### config.mk
export PLATFORM = ihp-sg13g2
export DESIGN_NAME = instr_sequencer
export DESIGN_NICKNAME = d
export VERILOG_FILES = /design/src/rtl/cpu_pkg.sv /design/src/rtl/seq_phase_decoder.sv /design/src/rtl/instr_sequencer.sv
export SDC_FILE = /design/constraint.sdc
export NUM_CORES = 1
export LEC_CHECK = 0
export BUFFER_PORTS_ARGS = -buffer_cell sg13g2_buf_4
export CAP_MARGIN = 30
export CORE_MARGIN = 24
export CORE_UTILIZATION = 44
export CTS_BUF_LIST = sg13g2_buf_4 sg13g2_buf_8
export CTS_CLUSTER_DIAMETER = 200
export DETAILED_ROUTE_END_ITERATION = 7
export PLACE_DENSITY = 0.79
export SLEW_MARGIN = 20
export SYNTH_ARGS = -nofsm -noshare
export SYNTH_HDL_FRONTEND = slang
export SYNTH_SLANG_ARGS = --single-unit
### constraint.sdc
create_clock -name clock -period 0.9 [get_ports clock]
set_input_delay 0.045 -clock clock [delete_from_list [all_inputs] [get_ports clock]]
set_output_delay 0.045 -clock clock [all_outputs]
set_load 0.01 [all_outputs]
### src/rtl/cpu_pkg.sv
// Shared types and phase-length table for the instruction sequencer.
package cpu_pkg;

    typedef enum logic [3:0] {
        OP_OUT  = 4'h0,
        OP_JMP  = 4'h1,
        OP_LDW  = 4'h2,
        OP_STW  = 4'h3,
        OP_RTR  = 4'h4,
        OP_BLT  = 4'h5,
        OP_ADD  = 4'h6,
        OP_SUB  = 4'h7,
        OP_HALT = 4'hF
    } opc_t;

    typedef enum logic [1:0] {
        ST_IDLE,
        ST_FETCH,
        ST_EXEC,
        ST_HALT
    } seq_state_t;

    // Phase counts include the FETCH phase (index 0).
    localparam int unsigned LEN_OUT     = 2;
    localparam int unsigned LEN_JMP     = 2;
    localparam int unsigned LEN_LDW     = 4;
    localparam int unsigned LEN_STW     = 4;
    localparam int unsigned LEN_RTR     = 3;
    localparam int unsigned LEN_BLT     = 3;
    localparam int unsigned LEN_ADD     = 4;
    localparam int unsigned LEN_SUB     = 4;
    localparam int unsigned LEN_ILLEGAL = 2;

    function automatic logic [1:0] last_of(input int unsigned len);
        return 2'(len - 1);
    endfunction

endpackage

### src/rtl/seq_phase_decoder.sv
// Combinational map from opcode to last EXEC phase index and illegal flag.
module seq_phase_decoder
    import cpu_pkg::*;
#(
    parameter int OPC_W = 4
) (
    input  logic [OPC_W-1:0] opcode,
    output logic [1:0]       last_phase,
    output logic             illegal
);

    always_comb begin
        last_phase = last_of(LEN_ILLEGAL);
        illegal    = 1'b1;
        case (opcode)
            OPC_W'(OP_OUT): begin last_phase = last_of(LEN_OUT); illegal = 1'b0; end
            OPC_W'(OP_JMP): begin last_phase = last_of(LEN_JMP); illegal = 1'b0; end
            OPC_W'(OP_LDW): begin last_phase = last_of(LEN_LDW); illegal = 1'b0; end
            OPC_W'(OP_STW): begin last_phase = last_of(LEN_STW); illegal = 1'b0; end
            OPC_W'(OP_RTR): begin last_phase = last_of(LEN_RTR); illegal = 1'b0; end
            OPC_W'(OP_BLT): begin last_phase = last_of(LEN_BLT); illegal = 1'b0; end
            OPC_W'(OP_ADD): begin last_phase = last_of(LEN_ADD); illegal = 1'b0; end
            OPC_W'(OP_SUB): begin last_phase = last_of(LEN_SUB); illegal = 1'b0; end
            // HALT never enters EXEC, so its phase index is irrelevant.
            OPC_W'(OP_HALT): illegal = 1'b0;
            default: ;
        endcase
    end

endmodule

### src/rtl/instr_sequencer.sv
// Multi-phase instruction sequencer: IDLE/FETCH/EXEC/HALT with per-opcode phase counts.
// Define INSTR_SEQ_RETIRE_COUNT_EN to build the retired-instruction counter.
module instr_sequencer
    import cpu_pkg::*;
#(
    parameter int INSTR_W = 16,
    parameter int OPC_W   = 4
) (
    input  logic                     clock,
    input  logic                     reset,
    input  logic                     start,
    input  logic                     state_machine_reset,
    input  logic [INSTR_W-1:0]       instr_word,
    input  logic                     instr_valid,
    output logic [1:0]               state,
    output logic [OPC_W-1:0]         opcode,
    output logic [INSTR_W-OPC_W-1:0] operand,
    output logic                     busy,
    output logic                     halted,
    output logic                     illegal,
    output logic [15:0]              retired_count
);

    localparam int OPR_W = INSTR_W - OPC_W;

    seq_state_t       fsm_q, fsm_d;
    logic [1:0]       phase_q, phase_d;
    logic [1:0]       last_q, last_d;
    logic [OPC_W-1:0] opcode_q, opcode_d;
    logic [OPR_W-1:0] operand_q, operand_d;
    logic             illegal_q, illegal_d;
    logic             retire;

    logic [OPC_W-1:0] fetch_opc;
    logic [1:0]       dec_last;
    logic             dec_illegal;

    assign fetch_opc = instr_word[INSTR_W-1 -: OPC_W];

    // Decoding the incoming word lets the phase limit be latched with the opcode.
    seq_phase_decoder #(.OPC_W(OPC_W)) u_dec (
        .opcode     (fetch_opc),
        .last_phase (dec_last),
        .illegal    (dec_illegal)
    );

    always_ff @(posedge clock or posedge reset) begin
        if (reset) begin
            fsm_q     <= ST_IDLE;
            phase_q   <= '0;
            last_q    <= '0;
            opcode_q  <= '0;
            operand_q <= '0;
            illegal_q <= 1'b0;
        end else begin
            fsm_q     <= fsm_d;
            phase_q   <= phase_d;
            last_q    <= last_d;
            opcode_q  <= opcode_d;
            operand_q <= operand_d;
            illegal_q <= illegal_d;
        end
    end

    always_comb begin
        fsm_d     = fsm_q;
        phase_d   = phase_q;
        last_d    = last_q;
        opcode_d  = opcode_q;
        operand_d = operand_q;
        illegal_d = illegal_q;
        retire    = 1'b0;
        if (state_machine_reset) begin
            fsm_d   = ST_IDLE;
            phase_d = '0;
        end else begin
            case (fsm_q)
                ST_IDLE: begin
                    if (start) fsm_d = ST_FETCH;
                end
                ST_FETCH: begin
                    if (instr_valid) begin
                        opcode_d  = fetch_opc;
                        operand_d = instr_word[OPR_W-1:0];
                        if (fetch_opc == OPC_W'(OP_HALT)) begin
                            fsm_d  = ST_HALT;
                            retire = 1'b1;
                        end else begin
                            fsm_d     = ST_EXEC;
                            phase_d   = 2'd1;
                            last_d    = dec_last;
                            illegal_d = illegal_q | dec_illegal;
                        end
                    end
                end
                ST_EXEC: begin
                    if (phase_q == last_q) begin
                        fsm_d   = ST_FETCH;
                        phase_d = '0;
                        retire  = 1'b1;
                    end else begin
                        phase_d = phase_q + 2'd1;
                    end
                end
                ST_HALT: begin
                    if (start) fsm_d = ST_IDLE;
                end
                default: begin
                    fsm_d   = ST_IDLE;
                    phase_d = '0;
                end
            endcase
        end
    end

    always_comb begin
        state   = phase_q;
        opcode  = opcode_q;
        operand = operand_q;
        busy    = (fsm_q == ST_FETCH) || (fsm_q == ST_EXEC);
        halted  = (fsm_q == ST_HALT);
        illegal = illegal_q;
    end

`ifdef INSTR_SEQ_RETIRE_COUNT_EN
    logic [15:0] retired_q, retired_d;

    always_comb begin
        retired_d = retired_q;
        if (retire) retired_d = retired_q + 16'd1;
    end

    always_ff @(posedge clock or posedge reset) begin
        if (reset) retired_q <= '0;
        else       retired_q <= retired_d;
    end

    assign retired_count = retired_q;
`else
    logic unused_retire;
    assign unused_retire = retire;
    assign retired_count = '0;
`endif

endmodule

==> metrics.csv <==
metric,value,unit
status,completed,
wire per inst,28.35,um
sequential area share after synthesis,0.5677,
clk_skew,0.001638,ns
Area Overhead vs Synth,38.57,%
Core Rows,17,
CP Max Fanout,6,
share of layout cells above drive strength 1,0.4118,
IO Port Bufs,41,
top cell type's share of synthesized area,0.5677,
number of max-cap violations,0,
Gate Count Post-Synth,97,
grt ovf,0,
startpoint types,register,
H-Tree Depth,2,
Leak,118.3,nW
fill count,209,
CTS sink count,23,
Pwr per Cell Area,1067,nW/um2
"Setup violations, final",0,
"antenna viol nets, final",0,
First DRT Iteration DRCs,49,
largest net degree at the start of global routing,9,
mean area per synthesized cell,20.46,um2
Die ar.,13260,um2
Routed WL,4337,um
CTS Root Cell,buf_4,
core area,4287,um2
Initial Utilization,0.4630,
clk buf depth,2,
post-route minimum period,0.8933,ns
Pre-antenna DRT Iters,4,
pins over their fanout limit,0,
setup total negative slack,0,ns
Cell variety after synth,24,
first-pass GRT wire length,6372,um
RSZ-0062 raised after global routing,yes,
Worst-Skew Late Latency,0.18,ns
GP Congestion,0.5347,
Slew headroom,0.9145,
ant diodes,0,
WS Path Type,reg -> reg,
"flops & latches, synth",23,
cell accounting for the most synthesized area,dfrbpq_1,
CTS tree,done,
Final nets,174,
number of global-route vias before repair,852,
chip height,115.2,um
Synthesis Warnings,1,
number of vias per cell,5.046,
Final Cycle Share,0.9925,
CP required,0.97,ns
final hold vios,0,
hold buffer count at CTS,0,
Least-Margin Pin Slew,0.2143,ns
Finished Layout Cells,153,
"Arr. time, crit path",0.96,ns
worst ir drop on vdd,8.264,mV
main flop type after synthesis,dfrbpq_1,
GRT Resource Usage Total,0.04689,
Min-Delay Path Class,in -> reg,
"count leader, synth",dfrbpq_1,
Post-Synthesis Cell Area,1985,um2
placed insts,144,
Die W,115.2,um
register area,1130,um2
post-detail-place hpwl,3721,um
DRC errors left,0,
DR vias,772,
ranking of synthesized cells by area,"dfrbpq_1, mux2_1, mux2_2, buf_1, buf_8",
tap cells,0,
Multi-input gate area,665.9,um2
CTS Buf Count,5,
commonest cells in the netlist,"dfrbpq_1, buf_1, mux2_1",
Worst-path clk slew,0.04,ns
number of I/O pins,58,
fmax,1.119,GHz
Slew Limit Fails,0,
CP Capture Type,register,
initial antenna violation count,0,
-- final timing paths --
| path | start | end | depth (start not counted) | slack [ns] |
|---|---|---|---|---|
| worst max-delay path | fsm_q[1] | operand[2] | 5 | 0.007 |
| worst min-delay path | state_machine_reset | state[1] | 2 | 0.01 |
| worst max register to register | fsm_q[1] | operand[2] | 5 | 0.007 |
| worst min register to register | last_q[0] | last_q[0] | 2 | 0.30 |
| max in group asynchronous | reset | operand[5] | 3 | 0.49 |
| min in group asynchronous | reset | operand[3] | 2 | 0.12 |
-- placed cells by master, fill, tap and decap left out --
master / synthesis / layout
buf_4: 0 / 46
dfrbpq_1: 23 / 21
tielo: 1 / 16
mux2_1: 11 / 11
inv_1: 5 / 7
mux2_2: 7 / 7
buf_1: 16 / 6
a21oi_1: 5 / 5
nor3_1: 4 / 4
o21ai_1: 3 / 3
buf_8: 2 / 3
nor2b_1: 2 / 2
xnor2_1: 2 / 2
nand2_1: 2 / 2
nand3b_1: 2 / 2
nor2_1: 2 / 2
and2_1: 2 / 2
dfrbpq_2: 0 / 2
buf_2: 0 / 2
nand2b_2: 0 / 1
and3_1: 1 / 1
nand4_1: 1 / 1
nor2_2: 1 / 1
and2_2: 1 / 1
a21o_1: 1 / 1
xor2_1: 1 / 1
a22oi_1: 1 / 1
-- metal layers --
metal	routed length, um	track usage	share of wire	up-vias
Metal4	17	0	0.0039	0
Metal2	2340	0.1163	0.54	341
Metal1	-	-	-	427
Metal3	1979	0.07599	0.46	4
Metal5	0	0	0	-
-- through the flow --
step           hold WS, ns  area [um2]  setup slack (ns)  utilization  power (mW)
2_1_floorplan      0.09772        2097           0.01117            -       2.117
3_3_place_gp        0.2006        2598           0.04596       0.6060       2.513
3_5_place_dp        0.1989        2598          0.001406       0.6060       2.527
4_1_cts           0.009103        2694          0.005120       0.6284       2.950
5_1_grt           0.004372        2751          -0.05615       0.6416       3.072
6_report           0.01043        2751          0.006714       0.6416       2.934
-- sequential cells by signal (all words and copies together), names as in the netlist --
register  cells
opcode        4
operand      12
fsm_q         2
illegal       1
state         2
last_q        2
-- area by class of cell --
type / count / area share
tie cells: 16 / 0.04222
repair buffers: 52 / 0.2645
clock inverters: 2 / 0.003958
flip-flops and latches: 23 / 0.4109
multi-input cells: 50 / 0.2421
clock buffers: 5 / 0.02639
inverters: 5 / 0.009894
-- power by group --
part | internal (mW) | switching, mW
combinational | 0.445 | 0.251
clock | 0.211 | 0.208
sequential | 1.72 | 0.0961
-- worst max-delay path: stages (launching register included) --
cell	delay, ns
dfrbpq_2	0.19
nand3b_1	0.14
nor2_2	0.09
buf_2	0.12
buf_8	0.09
mux2_1	0.16
-- cells by family (layout without fill, tap and decap cells) --
group,count (synthesis),in the layout,share of synthesized area
XOR/XNOR,3,3,0.02194
flip-flops,23,23,0.5677
other,1,16,0.003656
AO/OA/AOI/OAI,10,10,0.04843
multiplexers,18,18,0.1709
buffers and inverters,23,64,0.09598
AND/OR/NAND/NOR,19,19,0.09141
-- repair_timing --
action	in CTS	in global routing
endpoints found under the setup margin	9	21
pin swaps	0	1
setup buffers	0	2
cloned	0	0
resized for setup	3	5
Power figures use the tool's default switching activity.
